===== src/rtl/muldiv_ctrl.sv =====
// Sequencer for the shared iterative multiply/divide units: operand magnitudes, init pulse,
// fixed-latency wait, sign correction and HI/LO ownership. Optional abort input: `MULDIV_ABORT_EN.
module muldiv_ctrl #(
  parameter int MULT_CYCLES = 33,
  parameter int DIV_CYCLES  = 33
) (
  input  logic        clk,
  input  logic        reset,
  input  logic        op_start,
  input  logic [1:0]  op_sel,
  input  logic [31:0] value_A,
  input  logic [31:0] value_B,
  input  logic        mthi,
  input  logic        mtlo,
  input  logic [31:0] wr_data,
`ifdef MULDIV_ABORT_EN
  input  logic        abort,
`endif
  output logic        mult_init,
  output logic        div_init,
  output logic [31:0] unit_A,
  output logic [31:0] unit_B,
  input  logic [31:0] mult_hi,
  input  logic [31:0] mult_lo,
  input  logic [31:0] div_q,
  input  logic [31:0] div_r,
  output logic        busy,
  output logic        done,
  output logic        div_zero,
  output logic [31:0] hi,
  output logic [31:0] lo
);

  localparam int MAXC = (MULT_CYCLES > DIV_CYCLES) ? MULT_CYCLES : DIV_CYCLES;
  localparam int CW   = $clog2(MAXC + 1);

  typedef enum logic [1:0] {IDLE, LAUNCH, WAIT, FIXUP} state_t;

  state_t        state_reg, state_next;
  logic [CW-1:0] cnt_reg, cnt_next;
  logic          div_reg, div_next;
  logic          sign_a_reg, sign_a_next;
  logic          sign_b_reg, sign_b_next;
  logic [31:0]   hi_reg, hi_next;
  logic [31:0]   lo_reg, lo_next;
  logic [31:0]   ua_reg, ua_next;
  logic [31:0]   ub_reg, ub_next;
  logic          busy_reg, busy_next;
  logic          done_reg, done_next;
  logic          dz_reg, dz_next;
  logic          mi_reg, mi_next;
  logic          di_reg, di_next;

  logic          sa_in, sb_in;
  logic [63:0]   prod;

  // Unsigned ops (op_sel[0]=1) are treated as having positive operands throughout.
  assign sa_in = ~op_sel[0] & value_A[31];
  assign sb_in = ~op_sel[0] & value_B[31];
  assign prod  = {mult_hi, mult_lo};

  always_comb begin
    state_next  = state_reg;
    cnt_next    = cnt_reg;
    div_next    = div_reg;
    sign_a_next = sign_a_reg;
    sign_b_next = sign_b_reg;
    hi_next     = hi_reg;
    lo_next     = lo_reg;
    ua_next     = ua_reg;
    ub_next     = ub_reg;
    done_next   = 1'b0;
    dz_next     = 1'b0;
    mi_next     = 1'b0;
    di_next     = 1'b0;

    case (state_reg)
      IDLE: begin
        if (mthi) hi_next = wr_data;
        if (mtlo) lo_next = wr_data;
        if (op_start) begin
          if (op_sel[1] && (value_B == 32'd0)) begin
            done_next = 1'b1;
            dz_next   = 1'b1;
          end else begin
            div_next    = op_sel[1];
            sign_a_next = sa_in;
            sign_b_next = sb_in;
            ua_next     = sa_in ? (~value_A + 32'd1) : value_A;
            ub_next     = sb_in ? (~value_B + 32'd1) : value_B;
            mi_next     = ~op_sel[1];
            di_next     = op_sel[1];
            state_next  = LAUNCH;
          end
        end
      end
      LAUNCH: begin
        cnt_next   = div_reg ? CW'(DIV_CYCLES - 1) : CW'(MULT_CYCLES - 1);
        state_next = WAIT;
      end
      WAIT: begin
        if (cnt_reg == '0) state_next = FIXUP;
        else               cnt_next   = cnt_reg - 1'b1;
      end
      FIXUP: begin
        if (div_reg) begin
          lo_next = (sign_a_reg ^ sign_b_reg) ? (~div_q + 32'd1) : div_q;
          hi_next = sign_a_reg ? (~div_r + 32'd1) : div_r;
        end else if (sign_a_reg ^ sign_b_reg) begin
          {hi_next, lo_next} = ~prod + 64'd1;
        end else begin
          {hi_next, lo_next} = prod;
        end
        done_next  = 1'b1;
        state_next = IDLE;
      end
      default: state_next = IDLE;
    endcase

`ifdef MULDIV_ABORT_EN
    // Flush: discard the in-flight result entirely.
    if (abort && (state_reg != IDLE)) begin
      state_next = IDLE;
      hi_next    = hi_reg;
      lo_next    = lo_reg;
      done_next  = 1'b0;
    end
`endif

    busy_next = (state_next != IDLE);
  end

  always_ff @(posedge clk) begin
    if (reset) begin
      state_reg  <= IDLE;
      cnt_reg    <= '0;
      div_reg    <= 1'b0;
      sign_a_reg <= 1'b0;
      sign_b_reg <= 1'b0;
      hi_reg     <= '0;
      lo_reg     <= '0;
      ua_reg     <= '0;
      ub_reg     <= '0;
      busy_reg   <= 1'b0;
      done_reg   <= 1'b0;
      dz_reg     <= 1'b0;
      mi_reg     <= 1'b0;
      di_reg     <= 1'b0;
    end else begin
      state_reg  <= state_next;
      cnt_reg    <= cnt_next;
      div_reg    <= div_next;
      sign_a_reg <= sign_a_next;
      sign_b_reg <= sign_b_next;
      hi_reg     <= hi_next;
      lo_reg     <= lo_next;
      ua_reg     <= ua_next;
      ub_reg     <= ub_next;
      busy_reg   <= busy_next;
      done_reg   <= done_next;
      dz_reg     <= dz_next;
      mi_reg     <= mi_next;
      di_reg     <= di_next;
    end
  end

`ifdef MULDIV_ABORT_EN
  assign mult_init = mi_reg & ~abort;
  assign div_init  = di_reg & ~abort;
`else
  assign mult_init = mi_reg;
  assign div_init  = di_reg;
`endif
  assign unit_A   = ua_reg;
  assign unit_B   = ub_reg;
  assign busy     = busy_reg;
  assign done     = done_reg;
  assign div_zero = dz_reg;
  assign hi       = hi_reg;
  assign lo       = lo_reg;

endmodule


===== config.mk =====
export PLATFORM = asap7
export DESIGN_NAME = muldiv_ctrl
export DESIGN_NICKNAME = d
export VERILOG_FILES = /design/src/rtl/muldiv_ctrl.sv
export SDC_FILE = /design/constraint.sdc
export NUM_CORES = 1
export LEC_CHECK = 0
export ABC_AREA = 1
export BUFFER_PORTS_ARGS = -buffer_cell BUFx2_ASAP7_75t_R
export CAP_MARGIN = 20
export CORE_UTILIZATION = 51
export CORNER = BC
export CTS_CLUSTER_SIZE = 16
export DETAILED_ROUTE_END_ITERATION = 8
export PLACE_DENSITY = 0.79
export SKIP_LAST_GASP = 1
export SYNTH_ARGS = -nofsm -noshare
export SYNTH_HDL_FRONTEND = slang
export SYNTH_SLANG_ARGS = --single-unit

===== constraint.sdc =====
# times in ps, capacitances in fF
create_clock -name clk -period 240 [get_ports clk]
set_input_delay 36 -clock clk [delete_from_list [all_inputs] [get_ports clk]]
set_output_delay 36 -clock clk [all_outputs]
set_load 3 [all_outputs]

; Yosys cells after proc, flatten, opt, wreduce, memory -nomap -nowiden
; Cells that the tools add are included.
[classes]
n_addsub = 6
eq_ne = 6
mux = 21
n_bitwise = 13
n_reduce_logical = 13
[ops]
columns = operator, count
row1 = $mux W32, 10
row2 = $add A32 B1 Y32 const B, 4
row3 = $not A32 Y32, 4
row4 = $pmux W32 S2, 2
row5 = $add A64 B1 Y64 const B, 1
row6 = $not A64 Y64, 1
row7 = $logic_not A32 Y1, 1
row8 = $pmux W6 S2, 1
row9 = $pmux W2 S4, 1
row10 = $logic_not A6 Y1, 1
row11 = $mux W2, 3
row12 = $mux W6, 1
row13 = $ne A2 B2 Y1 const B, 3
row14 = $reduce_and A2 Y1, 3
row15 = $reduce_bool A2 Y1, 3
row16 = $sub A6 B1 Y6 const B, 1
row17 = $not A1 Y1, 5
row18 = $eq A2 B2 Y1 const B, 2
row19 = $reduce_or A4 Y1, 1
row20 = $reduce_and A3 Y1, 1
row21 = $and A1 B1 Y1, 2
row22 = $eq A2 B1 Y1 const B, 1
row23 = $logic_not A2 Y1, 1
row24 = $mux W1, 2
row25 = other kinds (4), 4
[word_totals]
register_bits = 144
inputBits = 231
out_inout_bits = 133
elab_cells = 73

; Longest topological paths before layout
; Gate-level depths: netlist (run 1).
[logic_depth]
ltp_word = 6
depth_mapped = 12
mapped_depth_nobuf = 11

; Worst setup path before layout (run 1)
; No wires, ideal clock.
[synth_timing]
path_kind = reg-to-reg
from = register sign_a_reg
to = register hi_reg[20] (netlist: hi[20])
setup_time_ps = 15.3
arrival_time_ps = 216.8
required_time_ps = 224.7
path_slack_ps = 7.9
path_stages_with_launch = 11
path_buffers = 3
period_less_slack_ps = 232.1
path_cell_list = DFFHQNx1 > BUFx3 > XOR2x2 > INVx3 > BUFx3 > BUFx2 > AOI21x1 > OAI21x1 > AOI21x1 > OAI21x1 > AOI21x1
[synth_via]
elab_chain_len = 4
elab_cells_between_ends = 5
[synth_rtl]
columns = item, line
row1 = start: declaration, 42  ; logic sign_a_reg, sign_a_next;
row2 = start signal: assignment, 153  ; sign_a_reg <= sign_a_next;
row3 = $xor A1 B1 Y1, 109  ; end else if (sign_a_reg ^ sign_b_reg) begin
row4 = $mux W32, 109
row5 = $mux W32 (*), 106  ; if (div_reg) begin
row6 = $pmux W32 S2 (*), 77  ; case (state_reg)
row7 = end signal: assignment, 155  ; hi_reg <= hi_next;
row8 = end: declaration, 44  ; logic [31:0] hi_reg, hi_next;
; Every way passes the cells marked *; elsewhere a longest branch is shown, timed or not.
; A chain may end at the register's enable or synchronous reset.

; Worst setup path in the final report (run 1)
[layout_timing]
from = register state_reg[1]
to = register lo_reg[24] (netlist: lo[24])
[layout_via]
elab_chain_len = 3
elab_cells_between_ends = 6
[layout_rtl]
columns = item, line
row1 = start: declaration, 39  ; state_t state_reg, state_next;
row2 = start signal: assignment, 150  ; state_reg <= state_next;
row3 = $logic_not A2 Y1 or $eq A2 B2 Y1 (tied branches), 77
row4 = $ne A2 B2 Y1 (no line) or $reduce_bool A2 Y1 (tied branches), --
row5 = $reduce_and A2 Y1 (no line), --
row6 = end signal: assignment, 156  ; lo_reg <= lo_next;
row7 = end: declaration, 45  ; logic [31:0] lo_reg, lo_next;
; Parallel ways exist; a longest one is shown, timed or not.

==> results of run 1 <==
## metal layers
layer	share of wire, %	wire (um)	up-vias
M5	4.7	299	2
M1	-	-	7432
M2	33	2120	10200
M3	47	3000	1522
M4	14	908	265
M6	0.047	3	0
M7	0	0	-
## final cells by class
class                      count  area (um2)
sequential                   144        42.0
fill                        2138         155
timing repair buffer         534        41.3
clock buffer                  24        4.97
tap                          150        4.37
inverter                     320        14.1
clock inverter                 7        1.14
multi-input combinational   1448         149
## stage by stage
stage | cell area, um2 | hold slack (ps)
finish | 256 | 2.39
global route | 256 | 0.0569
CTS | 255 | 0.0397
detailed placement | 242 | 34.6
global placement | 242 | 34.0
floorplan | 211 | 32.4
## placed cells by master (no fill, tap or decap), types with 2 or more instances in the layout
| cell type | count |
|---|---|
| OR2x2 | 15 |
| INVx2 | 2 |
| OAI22x1 | 17 |
| AO22x1 | 3 |
| OR4x1 | 25 |
| CKINVDCx5p33 | 2 |
| BUFx10 | 16 |
| XOR2x2 | 48 |
| NAND3x1 | 27 |
| NAND2x1 | 178 |
| XNOR2x2 | 10 |
| AND4x1 | 7 |
| OA211x2 | 2 |
| NAND2x2 | 2 |
| OA21x2 | 131 |
| BUFx24 | 4 |
| BUFx3 | 48 |
| AO21x1 | 169 |
| AND3x1 | 72 |
| BUFx2 | 472 |
| INVx3 | 3 |
| NOR2x2 | 3 |
| BUFx6f | 15 |
| OAI21x1 | 165 |
| INVx1 | 316 |
| INVx5 | 3 |
| AND2x2 | 74 |
| NOR2x1 | 279 |
| OR3x1 | 12 |
| AOI21x1 | 187 |
| DFFHQNx1 | 143 |
| OR5x1 | 2 |
| NOR3x1 | 15 |
## path summary, 6_finish.rpt
path                                          endpoint                    start  slack [ps]
worst max-delay path               lo[24]$_SDFFE_PP0P_  state_reg[1]$_SDFF_PP0_         -10
worst min-delay path               lo[31]$_SDFFE_PP0P_              wr_data[31]           2
worst max register to register     lo[24]$_SDFFE_PP0P_  state_reg[1]$_SDFF_PP0_         -10
worst min register to register  unit_A[9]$_SDFFE_PP0P_   unit_A[9]$_SDFFE_PP0P_          35
## critical path: stages, from the launching register on
cell,delay (ps)
DFFHQNx1,58
NOR2x2,17
BUFx24,26
BUFx12f,41
OA21x2,20
AOI21x1,8
## what timing repair did
item,4_1_cts,5_1_grt
gates resized for setup,0,3
endpoints found under the hold margin,84,20
endpoints found under the setup margin,0,8
hold buffers,88,17
setup buffers,0,1
## cell families after synthesis
family                    share of synthesized area [%]
AOI/OAI and AO/OA                                  34.4
xor gates and xnor gates                           4.40
DFF                                                19.9
and+or+nand+nor                                    31.5
buffers and inverters                              9.91
## report_power, final
group	switching [W]	leakage [nW]	internal, W
registers	0.0000688	23.3	0.00107
logic	0.000926	127	0.000694
clock network	0.000413	5.33	0.000605
total	0.00141	156	0.00237
==> metrics.yaml, run 1 <==
status: "finished with violations"
violations: "negative setup slack"
end_kind: "flop"
ir_drop_v: 0.00722
yosysTopAreaCell: "DFFHQNx1"
fin_skew_ps: 9.03
hold_path_class: "in2reg"
synth.top_cell.area_share_pct: 19.9
ys_seq_elements: 144
tightest_slew_ps: 208
cp.arrival_ps: 304
start_util_pct: 51.4
placed_cells_incl_taps: 2489
synthCells: 2000
clock-sinks: 144
gr-usage-m3_pct: 29.7
dp_hpwl_um: 5140
tns_ps: -36.7
drc: 0
drt_pass1_iterations: 6
worstRegToRegCells: 5
power.density_nw_per_um2: 14700
num_vias: 19400
p_leak_nw: 156
rsz0062_at_grt: "false"
synth-async-reset-ratio_pct: 0
grt_usage_pct: 14.9
numPortBuffers: 363
insertion_delay_ps: 67
ys_warn_count: 1
final_util_pct: 62.4
place_congestion: 0.644
drv_slew: 0
htreeDepth: 4
drt_wl_total_um: 6330
antenna_cells: 0
synth_cell_types: 35
worst_slack_ps: -9.77
area_growth_pct: 21.3
grt_use_m4_pct: 5.81
fp.dieArea_um2: 500
cts_buffer_depth: 2
syn_nets: 2231
cp-start-kind: "flop"
post-place-ws_ps: -3.10
io-pin-count: 364
synth_seq_area_share_pct: 19.9
drt-initial-drc-count: 277
power_w: 0.00377
syn_avg_cell_area_um2: 0.106
overflow: 0
synthFlopType: "DFFHQNx1"
final_layout_size_suffix_gt1_share_pct: 34.6
synth_area_leaders: "DFFHQNx1 (20%), NOR2x1 (12%), AOI21x1 (10%)"
clk_pin_slew_ps: 13
grt_max_degree: 90
grt.m2_usage_pct: 32.1
crit_required_ps: 295
tritoncts: "done"
grt_pass1_wl_um: 9450
fmax_mhz: 4000
nNetsFinal: 2696
busiest_layer: "M2"
syn_area_um2: 211
row_count: 75
die_height_um: 22.4
netlist_top_cells_count: "INVx1 (317), NOR2x1 (280), AOI21x1 (187)"
root_buffer: "BUFx4"
finalSetupViolCount: 12
final.period_utilization_pct: 104
ant_nets: 0
critical_path_class: "reg2reg"
relSlewSlack_pct: 34.9
finalHoldViolations: 0
vias_per_cell: 7.39
min_path_cells: 4
die_w_um: 22.4
period_minus_slack_ps: 250
drv_cap: 0
core_area_um2: 411
routedWlPerCell_um: 2.41
cp_max_fo: 90
final_cell_count_no_fill: 2627
grt_pass1_vias: 18000
synth_most_common_cell: "INVx1"
cts_buffers: 17
No activity file was read; power rests on OpenSTA's default activity.
==> inputs of run 2 (changes only) <==
--- a/config.mk
+++ b/config.mk
@@ -5,14 +5,12 @@
 export SDC_FILE = /design/constraint.sdc
 export NUM_CORES = 1
 export LEC_CHECK = 0
-export ABC_AREA = 1
 export BUFFER_PORTS_ARGS = -buffer_cell BUFx2_ASAP7_75t_R
 export CAP_MARGIN = 20
-export CORE_UTILIZATION = 51
+export CORE_UTILIZATION = 50
 export CORNER = BC
-export CTS_CLUSTER_SIZE = 16
 export DETAILED_ROUTE_END_ITERATION = 8
-export PLACE_DENSITY = 0.79
+export PLACE_DENSITY = 0.8
 export SKIP_LAST_GASP = 1
 export SYNTH_ARGS = -nofsm -noshare
 export SYNTH_HDL_FRONTEND = slang
==> run 2 against run 1 <==
  * The run now ends clean
  * Fmax increased by 5.7%
  * Setup slack improved by 13 ps
  * Largest power group unchanged
  * Non-clock buffer count increased by 74
  * Flip-flop and latch count unchanged
  * Largest cell class unchanged
  * Combinational power about the same
  * Core utilization increased by 3.2 points
  * Critical endpoint is now lo[12]$_SDFFE_PP0P_
  * Clock skew decreased by 4.0 ps
  * Routed wire length decreased by 13%
  * Final cell count decreased by 17%
  * Clock-buffer cell count increased by 6
==> metrics.yaml, run 2 <==
status: "complete, no violations"  # was finished with violations
end_kind: "flop"  # unchanged
placed_cells_incl_taps: 2128  # was 2489
htreeDepth: 4  # unchanged
fmax_mhz: 4230  # was 4000 MHz
p_leak_nw: 163  # was 156 nW
relSlewSlack_pct: 71.8  # was 34.9%
final_cell_mix: "BUFx2 (379), BUFx3 (215), INVx1 (164)"  # was BUFx2 (472), INVx1 (316), NOR2x1 (279)
crit_required_ps: 300  # was 295 ps
insertion_delay_ps: 64  # was 67 ps
grt_pass1_wl_um: 8170  # was 9450 um
area_growth_pct: 28.9  # was 21.3%
grt_usage_pct: 14.8  # was 14.9%
die_w_um: 20.9  # was 22.4 um
io-pin-count: 364  # unchanged
syn_avg_cell_area_um2: 0.119  # was 0.106 um2
drc: 0  # unchanged
synth.top_cell.area_share_pct: 23.6  # was 19.9%
slowest_stage: "DFFHQNx1"  # unchanged
wl_m2_um: 1750  # was 2120 um
clock-sinks: 144  # unchanged
dp_hpwl_um: 4610  # was 5140 um
ir_drop_v: 0.00666  # was 0.00722 V
min_path_cells: 3  # was 4
routedWlPerCell_um: 2.54  # was 2.41 um
fp.dieArea_um2: 436  # was 500 um2
crit_chain: "XOR2x2 -> BUFx6f -> BUFx6f -> BUFx3 -> AO21x1 -> AO21x1 -> OA211x2 -> OR3x1 -> OA211x2"  # was NOR2x2 -> BUFx24 -> BUFx12f -> OA21x2 -> AOI21x1
drt-initial-drc-count: 462  # was 277
grt_max_degree: 46  # was 90
finalHoldViolations: 0  # unchanged
row_count: 69  # was 75
worstRegToRegCells: 9  # was 5
final_layout_size_suffix_gt1_share_pct: 54.6  # was 34.6%
nNetsFinal: 2252  # was 2696
core_area_um2: 350  # was 411 um2
cts_buffers: 17  # unchanged
synth_cell_types: 41  # was 35
drv_slew: 0  # unchanged
num_vias: 17000  # was 19400
max_stage_delay_ps: 41  # was 58 ps
overflow: 0  # unchanged
root_buffer: "BUFx4"  # unchanged
power_w: 0.00376  # was 0.00377 W
cp_max_fo: 11  # was 90
ys_seq_elements: 144  # unchanged
fin_skew_ps: 5.06  # was 9.03 ps
critical_path_class: "reg2reg"  # unchanged
finalSetupViolCount: 0  # was 12
synth-async-reset-ratio_pct: 0  # unchanged
place_congestion: 0.626  # was 0.644
numPortBuffers: 363  # unchanged
synth_seq_area_share_pct: 23.6  # was 19.9%
synthFlopType: "DFFHQNx1"  # unchanged
grt_pass1_vias: 15500  # was 18000
drt_wl_total_um: 5510  # was 6330 um
worst_slack_ps: 3.70  # was -9.77 ps
synth_most_common_cell: "INVx1"  # unchanged
tightest_slew_ps: 90.3  # was 208 ps
synthCells: 1492  # was 2000
netlist_top_cells_count: "INVx1 (166), DFFHQNx1 (144), OA21x2 (113)"  # was INVx1 (317), NOR2x1 (280), AOI21x1 (187)
post-place-ws_ps: -42.3  # was -3.10 ps
period_minus_slack_ps: 236  # was 250 ps
antenna_cells: 0  # unchanged
vias_per_cell: 7.85  # was 7.39
yosysTopAreaCell: "DFFHQNx1"  # unchanged
syn_nets: 1723  # was 2231
final_util_pct: 65.6  # was 62.4%
final_cell_count_no_fill: 2170  # was 2627
drv_cap: 0  # unchanged
cp.arrival_ps: 296  # was 304 ps
tritoncts: "done"  # unchanged
ant_nets: 0  # unchanged
drt_pass1_iterations: 4  # was 6
ys_warn_count: 1  # unchanged
synth_area_leaders: "DFFHQNx1 (24%), XNOR2x2 (7.7%), OA21x2 (6.5%)"  # was DFFHQNx1 (20%), NOR2x1 (12%), AOI21x1 (10%)
route.m4.wl_um: 867  # was 908 um
start_util_pct: 50.9  # was 51.4%
wl_m3_um: 2560  # was 3000 um
syn_area_um2: 178  # was 211 um2
fillers: 1757  # was 2138
cp-start-kind: "flop"  # unchanged
power.density_nw_per_um2: 16400  # was 14700 nW/um2
die_height_um: 20.9  # was 22.4 um
hold_path_class: "in2reg"  # unchanged
rsz0062_at_grt: "false"  # unchanged
final.period_utilization_pct: 98.5  # was 104%
clk_pin_slew_ps: 11  # was 13 ps
cts_buffer_depth: 2  # unchanged
final_common_cell: "BUFx2"  # unchanged
-- run 2: changes by cell type after synthesis, sizes merged, moves of 61 or more --
cell   before  now
NAND2     180   71
OR4        25   88
NOR2      282   21
AOI21     187   39
INV       320  166
OA211       2   76
XNOR2      10   91
OAI21     165   20
OR3        12  105
AO21      169  108
-- run 2: final timing paths --
path	from	end	slack, ps
setup / recovery	sign_b_reg$_SDFFE_PP0P_	lo[12]$_SDFFE_PP0P_	4
hold / removal	wr_data[14]	hi[14]$_SDFFE_PP0P_	4
hold reg to reg	unit_A[18]$_SDFFE_PP0P_	unit_A[18]$_SDFFE_PP0P_	36
setup reg to reg	sign_b_reg$_SDFFE_PP0P_	lo[12]$_SDFFE_PP0P_	4
-- run 2: critical path: cells and delay by family (launching register included) --
| kind | cells | cell delay [ps] |
|---|---|---|
| buffers and inverters | 3 | 51 |
| DFF | 1 | 41 |
| xor gates and xnor gates | 1 | 30 |
| and+or+nand+nor | 1 | 22 |
| AOI/OAI and AO/OA | 4 | 84 |
-- run 2: routing by layer --
metal  GRT usage (%)  part of all wire (%)
M7                 0                     0
M3              29.4                    47
M5              5.33                   5.8
M4              5.05                    16
M2              32.6                    32
M6                 0                 0.036
-- run 2: timing repair --
action | in CTS | in global routing
setup buffers | 0 | 2
endpoints found under the hold margin | 11 | 1
hold buffers | 9 | 1
endpoints found under the setup margin | 0 | 3
resized for setup | 0 | 1
-- run 2: cells by family (layout without fill, tap and decap cells) --
logic type      count (synthesis)  in the layout  synth area share [%]
xor+xnor                      154            154                  13.9
compound gates                449            449                  28.7
flops                         144            144                  23.6
simple gates                  481            481                  25.3
buf+inv                       264            804                  8.48
-- run 2: area by class of cell --
class / count / area, um2 / share of cell area [%]
Clock buffer: 30 / 5.93 / 2.59
Inverter: 166 / 7.29 / 3.18
Multi-Input combinational cell: 1084 / 121 / 52.9
Sequential cell: 144 / 42.0 / 18.3
Tap cell: 138 / 4.02 / 1.75
Timing Repair Buffer: 608 / 48.9 / 21.3
-- run 2: per-stage QoR --
step	hold slack, ps	setup TNS (ps)	instance area, um2
after global placement	35.5	-2472	223
after CTS	0.517	0	229
after floorplan	34.4	-681	179
after global routing	1.12	0	230
final	4.14	0	230
after detailed placement	35.3	-2841	223
-- run 2: power by group --
part | leakage (nW) | switching, W | internal (W)
registers | 23.4 | 0.0000488 | 0.00109
logic | 134 | 0.000772 | 0.000820
clock network | 5.61 | 0.000351 | 0.000685
total | 163 | 0.00117 | 0.00259
==> inputs of run 3 (changes only) <==
--- a/config.mk
+++ b/config.mk
@@ -11,6 +11,7 @@
 export CORNER = BC
 export DETAILED_ROUTE_END_ITERATION = 8
 export PLACE_DENSITY = 0.8
+export REMOVE_ABC_BUFFERS = 1
 export SKIP_LAST_GASP = 1
 export SYNTH_ARGS = -nofsm -noshare
 export SYNTH_HDL_FRONTEND = slang
==> constraint.sdc (replaced) <==
# times in ps, capacitances in fF
create_clock -name clk -period 210 [get_ports clk]
set_input_delay 31.5 -clock clk [delete_from_list [all_inputs] [get_ports clk]]
set_output_delay 31.5 -clock clk [all_outputs]
set_load 3 [all_outputs]
==> run 3 against run 2 <==
  * The flow now finishes with violations (negative setup slack)
  * Final cell count rose by 6.5%
  * Non-clock buffer count rose by 138
  * First-iteration DRC count fell by 29%
  * Final area rose by 6.0%
  * Combinational power rose by 21%
  * Routed wire length rose by 5.0%
  * Fmax rose by 0.65%
  * Worst hold slack got worse by 2.4 ps
  * Critical path type unchanged
==> metrics.yaml, run 3 (same netlist as run 2, synthesis figures left out) <==
status: "finished with violations"  # was complete, no violations
violations: "negative setup slack"
fin_skew_ps: 7.90  # was 5.06 ps
relSlewSlack_pct: 66.8  # was 71.8%
tightest_slew_ps: 106  # was 90.3 ps
drv_slew: 0  # unchanged
worstRegToRegCells: 9  # unchanged
row_count: 69  # unchanged
rsz0062_at_grt: "true"  # was false
die_height_um: 20.9  # unchanged
num_vias: 18000  # was 17000
grt_pass1_vias: 16500  # was 15500
cp-start-kind: "flop"  # unchanged
grt_max_degree: 47  # was 46
post-place-ws_ps: -69.8  # was -42.3 ps
clock-sinks: 144  # unchanged
min_path_cells: 4  # was 3
whs_ps: 1.72  # was 4.14 ps
rrSetupSlack_ps: -25  # was 4 ps
crit_required_ps: 271  # was 300 ps
cp.arrival_ps: 296  # about the same
drc: 0  # unchanged
r2r-start: "sign_b_reg$_SDFFE_PP0P_"  # unchanged
fillers: 1574  # was 1757
grt_pass1_wl_um: 8620  # was 8170 um
final.period_utilization_pct: 112  # was 98.5%
hold_start: "div_r[31]"  # was wr_data[14]
place_congestion: 0.632  # was 0.626
ir_drop_v: 0.00762  # was 0.00666 V
finalHoldViolations: 0  # unchanged
multi_input_area_um2: 121  # about the same
drv_cap: 0  # unchanged
fp.dieArea_um2: 436  # unchanged
overflow: 0  # unchanged
final_common_cell: "BUFx2"  # unchanged
die_w_um: 20.9  # unchanged
insertion_delay_ps: 69  # was 64 ps
power_w: 0.00438  # was 0.00376 W
antenna_cells: 0  # unchanged
min_to: "hi[31]$_SDFFE_PP0P_"  # was hi[14]$_SDFFE_PP0P_
nNetsFinal: 2390  # was 2252
grt_usage_pct: 15.6  # was 14.8%
end_kind: "flop"  # unchanged
io-pin-count: 364  # unchanged
area_growth_pct: 36.6  # was 28.9%
root_buffer: "BUFx4"  # unchanged
cts_buffer_depth: 2  # unchanged
start_util_pct: 50.9  # unchanged
tns_ps: -582  # was 0 ps
hold_path_class: "in2reg"  # unchanged
drt-initial-drc-count: 328  # was 462
clk_pin_slew_ps: 15  # was 11 ps
final_layout_size_suffix_gt1_share_pct: 57.5  # was 54.6%
drt_pass1_iterations: 4  # unchanged
drt_wl_total_um: 5780  # was 5510 um
final_cell_mix: "BUFx2 (418), BUFx3 (288), INVx1 (164)"  # was BUFx2 (379), BUFx3 (215), INVx1 (164)
routedWlPerCell_um: 2.50  # was 2.54 um
power.density_nw_per_um2: 18000  # was 16400 nW/um2
p_leak_nw: 173  # was 163 nW
core_area_um2: 350  # unchanged
ant_nets: 0  # unchanged
period_minus_slack_ps: 235  # was 236 ps
vias_per_cell: 7.77  # was 7.85
seq_area_um2: 42.0  # about the same
cts_buffers: 17  # unchanged
fmax_mhz: 4260  # was 4230 MHz
numPortBuffers: 363  # unchanged
tritoncts: "done"  # unchanged
finalSetupViolCount: 50  # was 0
cp_max_fo: 7  # was 11
worst_slack_ps: -24.8  # was 3.70 ps
rr_endpoint: "hi[29]$_SDFFE_PP0P_"  # was lo[12]$_SDFFE_PP0P_
critical_path_class: "reg2reg"  # unchanged
dp_hpwl_um: 4540  # was 4610 um
htreeDepth: 4  # unchanged
==> run 3: power by group <==
group	switching, W	internal [W]
Combinational	0.000901	0.00103
Clock	0.000553	0.000608
Sequential	0.0000536	0.00124
==> run 3: how the worst max path moves through the flow <==
| stage | slack [ps] | startpoint | end | cells past startpoint |
|---|---|---|---|---|
| after floorplan | -326 | div_reg$_SDFFE_PP0P_ | hi[26]$_SDFFE_PP0P_ | 5 |
| after global placement | -66 | value_B[17] | unit_B[20]$_SDFFE_PP0P_ | 8 |
| after detailed placement | -70 | value_B[17] | unit_B[23]$_SDFFE_PP0P_ | 8 |
| after CTS | -22 | sign_b_reg$_SDFFE_PP0P_ | hi[17]$_SDFFE_PP0P_ | 8 |
| after global routing | -28 | sign_b_reg$_SDFFE_PP0P_ | hi[29]$_SDFFE_PP0P_ | 9 |
| final | -25 | sign_b_reg$_SDFFE_PP0P_ | hi[29]$_SDFFE_PP0P_ | 9 |
==> run 3: area by class of cell <==
cell class | instances | area share, %
Sequential cell | 144 | 17.3
Timing Repair Buffer | 746 | 25.3
Clock inverter | 13 | 1.23
Tap cell | 138 | 1.65
Multi-Input combinational cell | 1084 | 49.8
Clock buffer | 19 | 1.66
Inverter | 166 | 3.00
==> run 3: critical path: stages, from the launching register on <==
cell      delay [ps]
DFFHQNx1          42
XOR2x2            32
BUFx6f            19
BUFx6f            14
OA21x2            14
OR3x1             26
AOI211x1          15
XNOR2x2           27
OA211x2           22
OA21x2            17
==> run 3: metal layers <==
layer  global-route usage (%)  wire [um]  vias to the layer above
M7                          0          0                        -
M4                       5.61        908                      260
M5                       4.23        247                        2
M3                       31.8       2760                     1718
M6                          0          0                        0
M1                          -          -                     6672
M2                       34.2       1870                     9301
==> run 3: what timing repair did <==
| action | CTS | global route |
|---|---|---|
| resized for setup | 9 | 13 |
| setup buffers | 9 | 4 |
| hold buffers | 48 | 7 |
| endpoints found under the hold margin | 52 | 7 |
| pin swaps | 13 | 15 |
| setup endpoints to repair | 41 | 83 |
| cloned | 3 | 0 |
==> run 3: per-stage QoR <==
stage	utilization, %	instance area [um2]	instances
2_1_floorplan	-	170	1394
3_3_place_gp	65.7	230	2208
3_5_place_dp	65.7	230	2208
4_1_cts	69.1	242	2300
5_1_grt	69.5	243	2310
6_report	69.5	243	2310
